==> src/rtl/serial_pkg.sv <==
// Shared definitions for the serial shift controller: state encoding and
// elaboration-time width helpers.
package serial_pkg;

   localparam logic [1:0] ST_IDLE  = 2'd0;
   localparam logic [1:0] ST_SHIFT = 2'd1;
   localparam logic [1:0] ST_DONE  = 2'd2;

   typedef enum logic [1:0] {
      IDLE  = ST_IDLE,
      SHIFT = ST_SHIFT,
      DONE  = ST_DONE
   } state_t;

   // Ceiling log2; clog2(1) = 0.
   function automatic int clog2(input int value);
      int r;
      r = 0;
      while ((1 << r) < value) r++;
      return r;
   endfunction

   // Counter width able to hold value-1, never narrower than one bit.
   function automatic int cnt_width(input int value);
      return (clog2(value) < 1) ? 1 : clog2(value);
   endfunction

endpackage

==> src/rtl/bit_tick_div.sv <==
// Per-bit hold divider: counts down from a loaded value and flags tick while
// the count sits at zero.
module bit_tick_div
   import serial_pkg::*;
#(
   parameter int BIT_DIV = 1,
   parameter int CNT_W   = clog2(BIT_DIV) + 1
) (
   input  logic             clk,
   input  logic             rst_n,
   input  logic             load,
   input  logic [CNT_W-1:0] reload,
   output logic             tick
);

   logic [CNT_W-1:0] cnt_q;

   // The count parks at zero, so it can never wrap below it.
   always_ff @(posedge clk or negedge rst_n) begin
      if (!rst_n) begin
         cnt_q <= '0;
      end else if (load) begin
         cnt_q <= reload;
      end else if (cnt_q != '0) begin
         cnt_q <= cnt_q - CNT_W'(1);
      end
   end

   assign tick = (cnt_q == '0);

endmodule

==> src/rtl/serial_shift_ctrl.sv <==
// Accepts one word over valid/ready and shifts it out on out_bit, holding
// each bit for BIT_DIV cycles, then pulses done for one cycle.
module serial_shift_ctrl
   import serial_pkg::*;
#(
   parameter int WIDTH     = 8,
   parameter int BIT_DIV   = 1,
   parameter bit MSB_FIRST = 1'b1
) (
   input  logic             clk,
   input  logic             rst_n,
   input  logic             in_valid,
   output logic             in_ready,
   input  logic [WIDTH-1:0] in_data,
   input  logic             abort,
   output logic             out_bit,
   output logic             out_valid,
   output logic             busy,
   output logic             done
);

   localparam int BIT_W = cnt_width(WIDTH);
   localparam int DIV_W = clog2(BIT_DIV) + 1;
   localparam logic [BIT_W-1:0] LAST_BIT   = BIT_W'(WIDTH - 1);
   localparam logic [DIV_W-1:0] DIV_RELOAD = DIV_W'(BIT_DIV - 1);

   state_t            state_q;
   state_t            state_d;
   logic [WIDTH-1:0]  shreg_q;
   logic [BIT_W-1:0]  bitcnt_q;
   logic              ready_en_q;
   logic              tick;
   logic              accept;
   logic              bit_step;
   logic              last_step;
   logic              div_load;
   logic [DIV_W-1:0]  div_reload;

   // Handshake: a word transfers on a rising edge where in_valid and in_ready
   // are both high and abort is low; in_ready depends on state only, never on
   // in_valid, and in_data is captured at that edge and ignored afterwards.
   assign accept    = (state_q == IDLE) && in_valid && in_ready && !abort;
   assign bit_step  = (state_q == SHIFT) && tick && (bitcnt_q != '0) && !abort;
   assign last_step = (state_q == SHIFT) && tick && (bitcnt_q == '0);

   // Abort forces the divider to zero so a cancelled word leaves no residue.
   assign div_load   = accept || bit_step || abort;
   assign div_reload = abort ? '0 : DIV_RELOAD;

   bit_tick_div #(
      .BIT_DIV (BIT_DIV),
      .CNT_W   (DIV_W)
   ) u_div (
      .clk    (clk),
      .rst_n  (rst_n),
      .load   (div_load),
      .reload (div_reload),
      .tick   (tick)
   );

   always_ff @(posedge clk or negedge rst_n) begin
      if (!rst_n) begin
         state_q <= IDLE;
      end else begin
         state_q <= state_d;
      end
   end

   // Holds in_ready low until the first edge after reset release.
   always_ff @(posedge clk or negedge rst_n) begin
      if (!rst_n) begin
         ready_en_q <= 1'b0;
      end else begin
         ready_en_q <= 1'b1;
      end
   end

   always_ff @(posedge clk or negedge rst_n) begin
      if (!rst_n) begin
         shreg_q  <= '0;
         bitcnt_q <= '0;
      end else if (abort) begin
         shreg_q  <= '0;
         bitcnt_q <= '0;
      end else if (accept) begin
         shreg_q  <= in_data;
         bitcnt_q <= LAST_BIT;
      end else if (bit_step) begin
         shreg_q  <= MSB_FIRST ? {shreg_q[WIDTH-2:0], 1'b0} : {1'b0, shreg_q[WIDTH-1:1]};
         bitcnt_q <= bitcnt_q - BIT_W'(1);
      end else if (last_step) begin
         shreg_q  <= '0;
      end
   end

   always_comb begin
      state_d   = state_q;
      in_ready  = 1'b0;
      out_valid = 1'b0;
      out_bit   = 1'b0;
      busy      = 1'b0;
      done      = 1'b0;
      case (state_q)
         IDLE: begin
            in_ready = ready_en_q;
            if (accept) state_d = SHIFT;
         end
         SHIFT: begin
            out_valid = 1'b1;
            busy      = 1'b1;
            out_bit   = MSB_FIRST ? shreg_q[WIDTH-1] : shreg_q[0];
            if (abort) begin
               state_d = IDLE;
            end else if (last_step) begin
               state_d = DONE;
            end
         end
         DONE: begin
            busy    = 1'b1;
            done    = 1'b1;
            state_d = IDLE;
         end
         default: state_d = IDLE;
      endcase
   end

endmodule

==> config.mk <==
export PLATFORM = ihp-sg13g2
export DESIGN_NAME = serial_shift_ctrl
export DESIGN_NICKNAME = d
export VERILOG_FILES = /design/src/rtl/serial_pkg.sv /design/src/rtl/bit_tick_div.sv /design/src/rtl/serial_shift_ctrl.sv
export SDC_FILE = /design/constraint.sdc
export NUM_CORES = 1
export LEC_CHECK = 0
export ABC_AREA = 0
export BUFFER_PORTS_ARGS = -buffer_cell sg13g2_buf_2
export CAP_MARGIN = 10
export CORE_AREA = 30 30 93 96
export DETAILED_ROUTE_END_ITERATION = 8
export DIE_AREA = 0 0 123 126
export MAX_ROUTING_LAYER = Metal4
export PLACE_DENSITY = 0.47
export SYNTH_ARGS = -nofsm -noshare
export SYNTH_HDL_FRONTEND = slang
export SYNTH_SLANG_ARGS = --single-unit
==> constraint.sdc <==
create_clock -name clk -period 1.6 [get_ports clk]
set_input_delay 0.32 -clock clk [delete_from_list [all_inputs] [get_ports clk]]
set_output_delay 0.32 -clock clk [all_outputs]
set_load 0.03 [all_outputs]
# Word level (Yosys, flattened, before mapping)
# Cells that the tools add are included.
[word_totals]
inputBits = 12
regBits = 15
word_cells = 47
[classes]
eq_ne = 4
bitwise = 1
addsub = 2
reduce_logical = 17
muxes = 18
[ops]
columns = ["cell", "count"]
rows = [
  ["8-bit 2-to-1 mux", 4],
  ["3-bit 2-to-1 mux", 3],
  ["1-bit logical AND", 7],
  ["1-bit 2-to-1 mux", 7],
  ["2-bit 2-to-1 mux", 3],
  ["3-bit nonzero test", 2],
  ["2-bit case mux with 2 select lines", 1],
  ["4-bit nonzero test", 1],
  ["3-bit zero test", 1],
  ["3-bit != test (second input constant)", 1],
  ["3-bit by 1-bit subtractor with 3-bit output (second input constant)", 1],
  ["2-bit by 1-bit equality test with 1-bit output (second input constant)", 1],
  ["2-bit equality test (second input constant)", 1],
  ["2-bit zero test", 1],
  ["1-bit logical OR", 2],
  ["2-bit != test (second input constant)", 1],
  ["2-bit AND reduction", 1],
  ["2-bit OR reduction", 1],
  ["1-bit zero test", 1],
  ["1-bit inverter", 1],
  ["1-bit subtractor (second input constant)", 1],
]

# Logic depth before layout (Yosys ltp)
# Gate-level depths: netlist (run 1).
[logic_depth]
word_depth = 7
ltp_mapped = 5
ltp_nobuf = 5

# By module
# Synthesis (run 1) repeated with hierarchy kept, for this count alone.
[hier_totals]
cells_unflattened = 112
hier_area_um2 = 1758.1
[by_module_without_submodules]
columns = ["mod", "area_each_um2", "instances", "seq_area_each_um2", "cells_per_inst"]
rows = [
  ["serial_shift_ctrl", 1694.6, 1, 685.8, 109],
  ["bit_tick_div", 63.5, 1, 49.0, 3],
]

# Worst setup path after synthesis (run 1)
# Ideal clock, no wire load.
[synth_timing]
kind = "register to output"
startpoint = "reg state_q[1]"
endpoint = "out out_bit"
n_path_buf = 0
path_slack_ps = 600
t_arrival_ps = 680
required_time_ps = 1280
stages_incl_launch_ff = 4
cell_sequence = "dfrbpq_1 nand2b_2 inv_1 and2_1"
[synth_between]
elab_chain_len = 2
[synth_rtl]
columns = ["item", "line_no", "text"]
rows = [
  ["start: declaration", "serial_shift_ctrl.sv:27", "state_t state_q;"],
  ["start signal: assignment", "serial_shift_ctrl.sv:65", "state_q <= state_d;"],
  ["2-bit by 1-bit equality test with 1-bit output", "serial_shift_ctrl.sv:103", "case (state_q)"],
  ["1-bit 2-to-1 mux", "serial_shift_ctrl.sv:103", ""],
  ["end: declaration", "serial_shift_ctrl.sv:16", "output logic out_bit,"],
]
# Every way passes these cells.

# Worst setup path after layout (run 1)
# Same ends and word-level chain as after synthesis.

==> results by group, run 1 <==
Run status
  – Status: finished, final reports clean

Clock tree
  – Worst-skew pair later-pin latency: roughly 170 ps
  – H-tree levels: 1
  – CTS tree: built
  – Post-CTS Hold Fix Bufs: 0
  – Postcts setup bufs: 0
  – Reg clk slew, reported paths: ~70 ps
  – Clk buf depth: 2
  – CTS buffer count: 3
  – Clk sinks: 14
  – Clock root buffer: buf_2
  – # resized after CTS: 0

Synth
  – Syn_nets: 78
  – Sequential cell area fraction in the yosys report: between 50% and 60%
  – Synthesized area per cell: 18.0 um2
  – Top_reg_cell synth: dfrbpq_1
  – Mapped Area: roughly 1200 um2
  – Yosys Warn Count: 1
  – Top-count cell post-synth: nand2_1
  – Synth cell count leaders: nand2_1, dfrbpq_1, a22oi_1
  – Top cell type's share of synthesized area: between 50 and 60%
  – Synth top area cells: dfrbpq_1, nand2_1, a22oi_1
  – Synth Register Bits: 14
  – Mapped Cells: 66
  – Post-synth top area cell: dfrbpq_1
  – Number of distinct library cells after synthesis: 19

STA
  – Slew headroom: between 80 and 90%
  – Max frequency: approximately 860 MHz
  – Hold WS: just under 300 ps
  – Worst slew pin tran: around 310 ps
  – Final Hold Viols: 0
  – RSZ-0062 raised after global routing: no
  – Final setup violation count: 0
  – Clock Skew: roughly 1.8 ps
  – Max-fanout violation count: 0
  – Setup TNS: 0 ps
  – Fin crit share: about three quarters
  – Final min period: about 1200 ps
  – Max-slew violations: 0

Worst hold path
  – Hold WC Path Type: flop to flop

Final layout
  – Share of post-route cells with drive strength above 1: between 20% and 30%
  – FF+latch area: approximately 700 um2
  – Nets: 101
  – Synth-to-Final Area Change: 14.4%
  – Area of the multi-input gates: ~450 um2
  – Post-Layout Cell Count: 87
  – Fillers: 270
  – Finished Core Util: around 34%
  – Diode count: 0

Die
  – Tap cells: 0
  – Placeable Area: between 4000 and 5000 um2
  – Die height: about 130 um
  – Top Ports: 17
  – Row count: 17
  – Die W: about 120 um
  – Die area: ~15,000 um2
  – Initial Util: between 20% and 30%

Worst setup path
  – CP top delay family: simple AND/OR/NAND/NOR gates
  – Worst Path Buf+Inv: 2
  – Crit path DAT: between 800 and 900 ps
  – Crit-path max FO: 5
  – CP Capture Type: primary output
  – Crit path kind: flop to primary output
  – Cells along the critical path: nand2b_2 > inv_1 > and2_1 > buf_2
  – Startpoint type of the worst setup path: flop
  – Critical Path RT: ~1300 ps
  – Crit path largest cell delay: 220 ps
  – Slowest CP cell: dfrbpq_1

Detailed routing
  – Final WL: ~2100 um
  – First-iteration detailed-routing DRC count: 26
  – Via density: 5.70
  – DRC viols: 0
  – Via count: 496
  – Final ANT Viol Nets: 0
  – Drt first pass iters: 4
  – Post-DR wirelength/cell: approximately 24 um

Place
  – Dpl cells: between 80 and 90
  – DP Wirelength: 1740 um
  – Routability cong.: around 0.61
  – Port Buf Inserts: 16

Pwr
  – Worst vdd ir: 0.00309 V
  – LEAKAGE: between 150 and 200 nW
  – Pwr/cell area: around 500 nW/um2

GRT
  – Largest net degree at the start of global routing: 9
  – Total gr overflow: 0
  – Number of global-route vias before repair: 520
  – First-pass GRT wire length: approximately 3200 um
  – Initial antenna violation count: 0
  – Total track usage: between 2 and 3%

Job
  – MaxCap Viol Count: 0
through the flow:
| stage | instance area [um2] | power, mW | setup WS [ps] |
|---|---|---|---|
| after floorplan | 1180 | 0.548 | 600 |
| after global placement | 1330 | 0.574 | 501 |
| after detailed placement | 1330 | 0.574 | 480 |
| after CTS | 1360 | 0.674 | 404 |
| after global routing | 1360 | 0.689 | 351 |
| final | 1360 | 0.667 | 431 |
layer usage:
metal   share of wire [%]  vias to the layer above  GRT usage [%]  routed length [um]
Metal1                  -                      279              -                   -
Metal2                 50                      213           4.39                1060
Metal3                 49                        4           3.44                1040
Metal4               0.62                        0              0                  13
Metal5                  0                        -              -                   0
layout by cell type, fill, tap and decap left out, drive strengths merged:
master,Yosys,layout
nor4,1,1
a22oi,8,8
nand2b,2,2
nand3,1,1
buf,1,22
a21o,2,2
nor2,3,3
inv,3,3
and2,3,3
tiehi,1,1
or2,2,2
a21oi,5,5
dfrbpq,14,14
nor3,4,4
nand2,16,16
tightest hold or removal path, stage by stage, from the launching register on:
cell and delay (ps):
dfrbpq_1 200, nand2_1 40, nand2_1 40
registers in the layout, indices dropped and copies added (netlist names):
signal and count:
shreg_q 8, bitcnt_q 3, state_q 2, ready_en_q 1
final timing paths:
check | start | endpoint | slack, ps | cells past startpoint
worst min-delay path | shreg_q[5]$_DFFE_PN0P_ | shreg_q[5]$_DFFE_PN0P_ | 290 | 2
max in group asynchronous | rst_n | bitcnt_q[2]$_DFFE_PN0P_ | 920 | 2
min in group asynchronous | rst_n | shreg_q[3]$_DFFE_PN0P_ | 370 | 1
worst min register to register | shreg_q[5]$_DFFE_PN0P_ | shreg_q[5]$_DFFE_PN0P_ | 290 | 2
worst max register to register | state_q[0]$_DFFE_PN0P_ | shreg_q[0]$_DFFE_PN0P_ | 640 | 4
worst max-delay path | state_q[1]$_DFFE_PN0P_ | out_bit | 430 | 4
cell families (layout without fill, tap and decap cells):
logic type	after synthesis	count (layout)	synth area share (%)
AOI/OAI and AO/OA	15	15	14.2
buffers and inverters	4	25	3.37
DFF	14	14	57.9
other	1	1	0.613
and+or+nand+nor	32	32	23.9
power breakdown:
group	internal (mW)	switching, mW
clock	0.0377	0.0657
combinational	0.0261	0.0367
sequential	0.492	0.00827
cell type report:
class,count,area share (%)
tie cells,1,0.535
flip-flops and latches,14,50.6
repair buffers,19,12.3
inverters,3,1.20
clock buffers,3,2.01
multi-input cells,47,33.3
Note: power is estimated with default switching activity, not from simulation.
==> run 2: changes to the inputs <==
Settings changed: ABC_AREA 0 to 1, PLACE_DENSITY 0.47 to 0.52.
Clock period 1.6 ns to 0.9 ns, I/O delays scaled along.
==> run 2 against run 1 <==
Effect of this change:
- first-iteration DRC count is 3.8% higher
- utilization is 8.1 points higher
- global-route usage is 0.73 points higher
- synthesized area is 8.6% higher
- worst hold slack worse by 130 ps
- sequential power is 82% higher
- setup slack worse by 430 ps
- clock power is 80% higher
- final cell count is 34% higher
- die area stayed put
- critical path depth stayed put
- synthesized cell count is 30% higher
==> results by group, run 2 <==
Die
  – Initial Util: about a third
  – Die area: 15,500 um2
  – Die W: between 100 and 150 um
  – Top Ports: 17
  – Tap cells: 0
  – Row count: 17
  – Die height: 126 um
  – Placeable Area: roughly 4000 um2

Synth
  – Sequential cell area fraction in the yosys report: a little over half
  – Synth top area cells: dfrbpq_1, nand2_1, nand4_1
  – Mapped Cells: 86
  – Mapped Area: between 1000 and 1500 um2
  – Post-synth top area cell: dfrbpq_1
  – Synthesized area per cell: approximately 15 um2
  – Top-count cell post-synth: nand2_1
  – Number of distinct library cells after synthesis: 17
  – Top_reg_cell synth: dfrbpq_1
  – Top cell type's share of synthesized area: a little over half
  – Synth cell count leaders: nand2_1, dfrbpq_1, a21oi_1, inv_1, nand4_1
  – Yosys Warn Count: 1
  – Syn_nets: 98
  – Synth Register Bits: 14

Detailed routing
  – Via density: roughly 5.4
  – DRC viols: 0
  – Drt first pass iters: 4
  – Final ANT Viol Nets: 0
  – First-iteration detailed-routing DRC count: 27
  – Via count: roughly 630
  – Metal2 Routed Length: roughly 1500 um
  – Routed wl Metal4: roughly 20 um
  – Metal3 wire length: approximately 1200 um
  – Final WL: 2660 um
  – Post-DR wirelength/cell: approximately 23 um

Clock tree
  – Clk buf depth: 2
  – CTS tree: built
  – H-tree levels: 1
  – Clk sinks: 14
  – Clock root buffer: buf_2
  – CTS buffer count: 3
  – Worst-skew pair later-pin latency: about 170 ps
  – Reg clk slew, reported paths: ~80 ps
  – Post-CTS Hold Fix Bufs: 0

STA
  – Final min period: 895 ps
  – Final setup violation count: 0
  – Fin crit share: between 90% and 100%
  – Max-fanout violation count: 0
  – RSZ-0062 raised after global routing: yes
  – Max-slew violations: 0
  – Worst slew pin tran: about 120 ps
  – Clock Skew: approximately 5 ps
  – Final Hold Viols: 0
  – Slew headroom: around 95%
  – Max frequency: roughly 1100 MHz

Worst setup path
  – Crit path largest cell delay: roughly 220 ps
  – Crit-path max FO: 4
  – CP Capture Type: primary output
  – Critical Path RT: ~720 ps
  – Crit path kind: flop to primary output
  – Cells along the critical path: inv_2 > nand2_2 > inv_1 > buf_2
  – Reg2reg path depth: 6
  – Crit path DAT: between 700 and 800 ps
  – Startpoint type of the worst setup path: flop
  – Slowest CP cell: dfrbpq_2

Place
  – Routability cong.: roughly 0.63
  – Port Buf Inserts: 16
  – DP Wirelength: roughly 2200 um
  – Post-DP Area: around 1500 um2
  – Dpl cells: roughly 110

GRT
  – Total track usage: under 10%
  – Largest net degree at the start of global routing: 9
  – Initial antenna violation count: 0
  – Total gr overflow: 0
  – Number of global-route vias before repair: ~670
  – First-pass GRT wire length: about 4200 um

Pwr
  – Pwr/cell area: around 770 nW/um2
  – Worst vdd ir: 0.00406 V
  – LEAKAGE: 151 nW

Final layout
  – Share of post-route cells with drive strength above 1: 36.8%
  – Largest registers: shreg_q: 8 flops, bitcnt_q: 3 flops, state_q: 2 flops
  – Diode count: 0
  – Largest register by flop count: shreg_q
  – Post-Layout Cell Count: 117
  – Nets: between 100 and 150
  – Synth-to-Final Area Change: 30.6%
  – Fin area: between 1500 and 2000 um2
  – Commonest cells after routing, fill and taps aside: buf_2, nand2_1, dfrbpq_1
  – Commonest non-fill, non-tap cell in the layout: buf_2
  – Largest register FFs: 8

Job
  – MaxCap Viol Count: 0

Worst hold path
  – Hold WC Path Type: input port to flop
  – Hold depth: 3

Run status
  – Status: finished, final reports clean
==> run 2: report_power, final <==
part	total (mW)	switching (mW)	internal, mW
clock	0.187	0.120	0.0672
sequential	0.913	0.0204	0.892
combinational	0.201	0.102	0.0995
==> run 2: worst max-delay path: cells and delay by family (launching register included) <==
kind / cells / cell delay, ps
AND/OR/NAND/NOR: 1 / 80
flip-flops: 1 / 220
buffers and inverters: 3 / 240
==> run 2: metal layers <==
metal	up-vias	part of all wire (%)	GRT usage [%]
Metal1	358	-	-
Metal2	265	55	6.15
Metal3	6	44	3.94
Metal4	0	0.75	0
Metal5	-	0	-
==> run 2: timing repair <==
action | 4_1_cts | 5_1_grt
pin swaps | 0 | 11
setup buffers | 1 | 1
setup endpoints to repair | 5 | 13
resized for setup | 6 | 17
==> run 2: kinds of logic after synthesis <==
| group | after synthesis | synth area share (%) |
|---|---|---|
| other cells | 1 | 0.564 |
| buf+inv | 13 | 6.21 |
| flops | 14 | 53.3 |
| simple gates | 46 | 31.0 |
| compound gates | 11 | 7.76 |
| xor+xnor | 1 | 1.13 |
==> run 2: layout make-up <==
class	count	area, um2
timing repair buffer	32	356
tie	1	7.26
multi-input combinational	58	548
fill	270	2330
inverter	9	50.8
clock buffer	3	27.2
sequential	14	691
==> run 2: worst paths after layout <==
path,end,slack (ps),start
setup / recovery,out_valid,5,state_q[1]$_DFFE_PN0P_
hold / removal,shreg_q[0]$_DFFE_PN0P_,170,in_data[0]
setup reg to reg,shreg_q[2]$_DFFE_PN0P_,30,state_q[1]$_DFFE_PN0P_
hold reg to reg,bitcnt_q[2]$_DFFE_PN0P_,310,bitcnt_q[2]$_DFFE_PN0P_
max in group asynchronous,bitcnt_q[0]$_DFFE_PN0P_,480,rst_n
min in group asynchronous,shreg_q[5]$_DFFE_PN0P_,240,rst_n
==> run 2: per-stage QoR <==
step                      power (mW)  TNS [ps]  util, %  setup slack [ps]  hold slack (ps)
after floorplan                 1.02         0        -              60.2              276
after global placement          1.09         0     38.2              23.3              294
after detailed placement        1.09         0     38.2              20.5              294
after CTS                       1.29     -4.90     39.7             -3.00              169
after global routing            1.35      -384     41.9             -60.9              153
final                           1.30         0     41.9              4.69              166
==> run 3: changes to the inputs <==
Settings changed: ABC_AREA 1 to not set, PLACE_DENSITY 0.52 to 0.49.
==> run 3 against run 2 <==
Effect of this change:
- the run now ends with negative setup slack unresolved
- flip-flop and latch count unchanged
- critical path depth increased by 1
- non-clock buffer count down 4
- first-iteration DRC count grew 22%
- fmax is 3.7% lower
- final cell count is 18% lower
- die area is the same
- clock-buffer cell count unchanged
- highest routed layer unchanged
- clock skew up 1.1 ps
- utilization decreased by 3.7 points
==> results by group, run 3 (synthesis results as in run 1) <==
Worst setup path
  – Crit path kind: flop to primary output
  – Cells along the critical path: buf_2 > inv_2 > nor2_2 > or2_1 > buf_8
  – Critical Path RT: a little over 700 ps
  – Crit path largest cell delay: roughly 200 ps
  – Crit-path max FO: 3
  – Reg2reg path depth: 6
  – R2r endpoint: shreg_q[3]$_DFFE_PN0P_
  – Crit path DAT: around 750 ps
  – Register-to-register setup slack: -20 ps
  – Slowest CP cell: dfrbpq_1
  – Worst r2r src: state_q[1]$_DFFE_PN0P_
  – Startpoint type of the worst setup path: flop
  – CP Capture Type: primary output

Clock tree
  – Clock root buffer: buf_2
  – Post-CTS Hold Fix Bufs: 0
  – CTS buffer count: 3
  – Worst-skew pair later-pin latency: ~180 ps
  – H-tree levels: 1
  – Clk buf depth: 2
  – Reg clk slew, reported paths: roughly 80 ps
  – Clk sinks: 14
  – CTS tree: built

Final layout
  – Nets: 110
  – Largest registers: shreg_q: 8 flops, bitcnt_q: 3 flops, state_q: 2 flops
  – Fin area: roughly 1500 um2
  – Synth-to-Final Area Change: 29.2%
  – Largest register by flop count: shreg_q
  – Commonest non-fill, non-tap cell in the layout: buf_2
  – Largest register FFs: 8
  – Diode count: 0
  – Commonest cells after routing, fill and taps aside: buf_2, nand2_1, dfrbpq_1
  – Share of post-route cells with drive strength above 1: around 38%

Pwr
  – Pwr Total: about 1.2 mW
  – Psw: 0.215 mW
  – Worst vdd ir: 0.00854 V
  – Sw Share: around 17%
  – Pwr/cell area: roughly 800 nW/um2
  – LEAKAGE: ~160 nW
  – Clock power share: between 10% and 20%
  – Sequential power share: between 70% and 80%
  – Logic pwr share: 11.8%
  – Int Pwr: approximately 1.0 mW

Die
  – Initial Util: approximately 30%
  – Die area: roughly 15,000 um2
  – Row count: 17
  – Tap cells: 0
  – Placeable Area: 4010 um2
  – Die W: roughly 120 um
  – Top Ports: 17
  – Die height: 126 um

STA
  – Final setup margin: -29.8 ps
  – Worst slew pin tran: ~160 ps
  – Max-slew violations: 0
  – Clock Skew: slightly above 6 ps
  – Fin crit share: 103%
  – Slew headroom: 93.6%
  – Final setup violation count: 11
  – Final Hold Viols: 0
  – Max-fanout violation count: 0
  – Max frequency: 1080 MHz
  – RSZ-0062 raised after global routing: yes
  – Final min period: just over 900 ps

Worst hold path
  – Hold depth: 2
  – Hold Path End: state_q[1]$_DFFE_PN0P_
  – Hold WC Path Type: input port to flop
  – Worst Min Path Start: abort

Detailed routing
  – Post-DR wirelength/cell: between 20 and 25 um
  – First-iteration detailed-routing DRC count: 33
  – Final WL: around 2300 um
  – DRC viols: 0
  – Drt first pass iters: 4
  – Final ANT Viol Nets: 0
  – Via count: between 500 and 600
  – Via density: about 5.6

Place
  – Port Buf Inserts: 16
  – Routability cong.: slightly above 0.6
  – DP Wirelength: roughly 1800 um
  – Post-DP Area: 1380 um2

Run status
  – Status: finished with violations
  – Failing checks: negative setup slack

GRT
  – First-pass GRT wire length: approximately 3500 um
  – Metal2 Resource Use GR: about 4.6%
  – Total track usage: about 2.9%
  – Grt peak-use layer: Metal2
  – GRT Metal3 Usage: under 10%
  – Initial antenna violation count: 0
  – Number of global-route vias before repair: a little under 600
  – Metal4 Use GR: 0%
  – Largest net degree at the start of global routing: 9
  – Total gr overflow: 0

Job
  – MaxCap Viol Count: 0
[run 3: final cells by class]
class                           count  area [um2]
Fill cell                         274        2480
Sequential cell                    14         688
Multi-Input combinational cell     47         463
Timing Repair Buffer               28         327
Clock buffer                        3        27.2
Inverter                            3        20.0
Tie cell                            1        7.26
[run 3: per-layer routing]
metal   share of wire, %  wire, um  vias up
Metal1                 -         -      296
Metal2                51      1170      242
Metal3                48      1110        3
Metal4               1.0        23        0
Metal5                 0         0        -
[run 3: stage by stage]
step	setup slack [ps]	hold WS [ps]	utilization, %	setup TNS [ps]	instances
after floorplan	40.2	260	-	0	66
after global placement	50.6	272	34.3	0	88
after detailed placement	51.7	277	34.3	0	88
after CTS	-55.6	167	37.1	-103	95
after global routing	-97.2	173	38.2	-756	96
final	-29.8	167	38.2	-181	96
[run 3: how the worst max path moves through the flow]
stage | startpoint | endpoint | slack (ps) | cells after the start
3_3_place_gp | in_valid | shreg_q[4]$_DFFE_PN0P_ | 50 | 6
5_1_grt | state_q[1]$_DFFE_PN0P_ | busy | -100 | 5
6_report | state_q[1]$_DFFE_PN0P_ | busy | -30 | 5
2_1_floorplan | state_q[1]$_DFFE_PN0P_ | out_bit | 40 | 3
4_1_cts | state_q[1]$_DFFE_PN0P_ | busy | -60 | 5
3_5_place_dp | state_q[0]$_DFFE_PN0P_ | shreg_q[3]$_DFFE_PN0P_ | 50 | 5
[run 3: repair_timing]
item,CTS,global route
hold endpoints to repair,0,0
pin swaps,9,14
cloned,0,0
setup buffers,4,1
resized for setup,11,4
setup endpoints to repair,5,14
[run 3: power groups by stage]
| stage | Combinational, mW | Clock [mW] | Sequential [mW] |
|---|---|---|---|
| global route | 0.160 | 0.209 | 0.891 |
| global placement | 0.121 | 0 | 0.908 |
| floorplan | 0.0703 | 0 | 0.904 |
| finish | 0.146 | 0.193 | 0.891 |
| detailed placement | 0.122 | 0 | 0.907 |
| CTS | 0.139 | 0.196 | 0.889 |
[run 3: critical path: cells and delay by family, from the launching register on]
family                 cells  cell delay, ps
buffers and inverters      3             190
AND/OR/NAND/NOR            2             170
flip-flops                 1             200
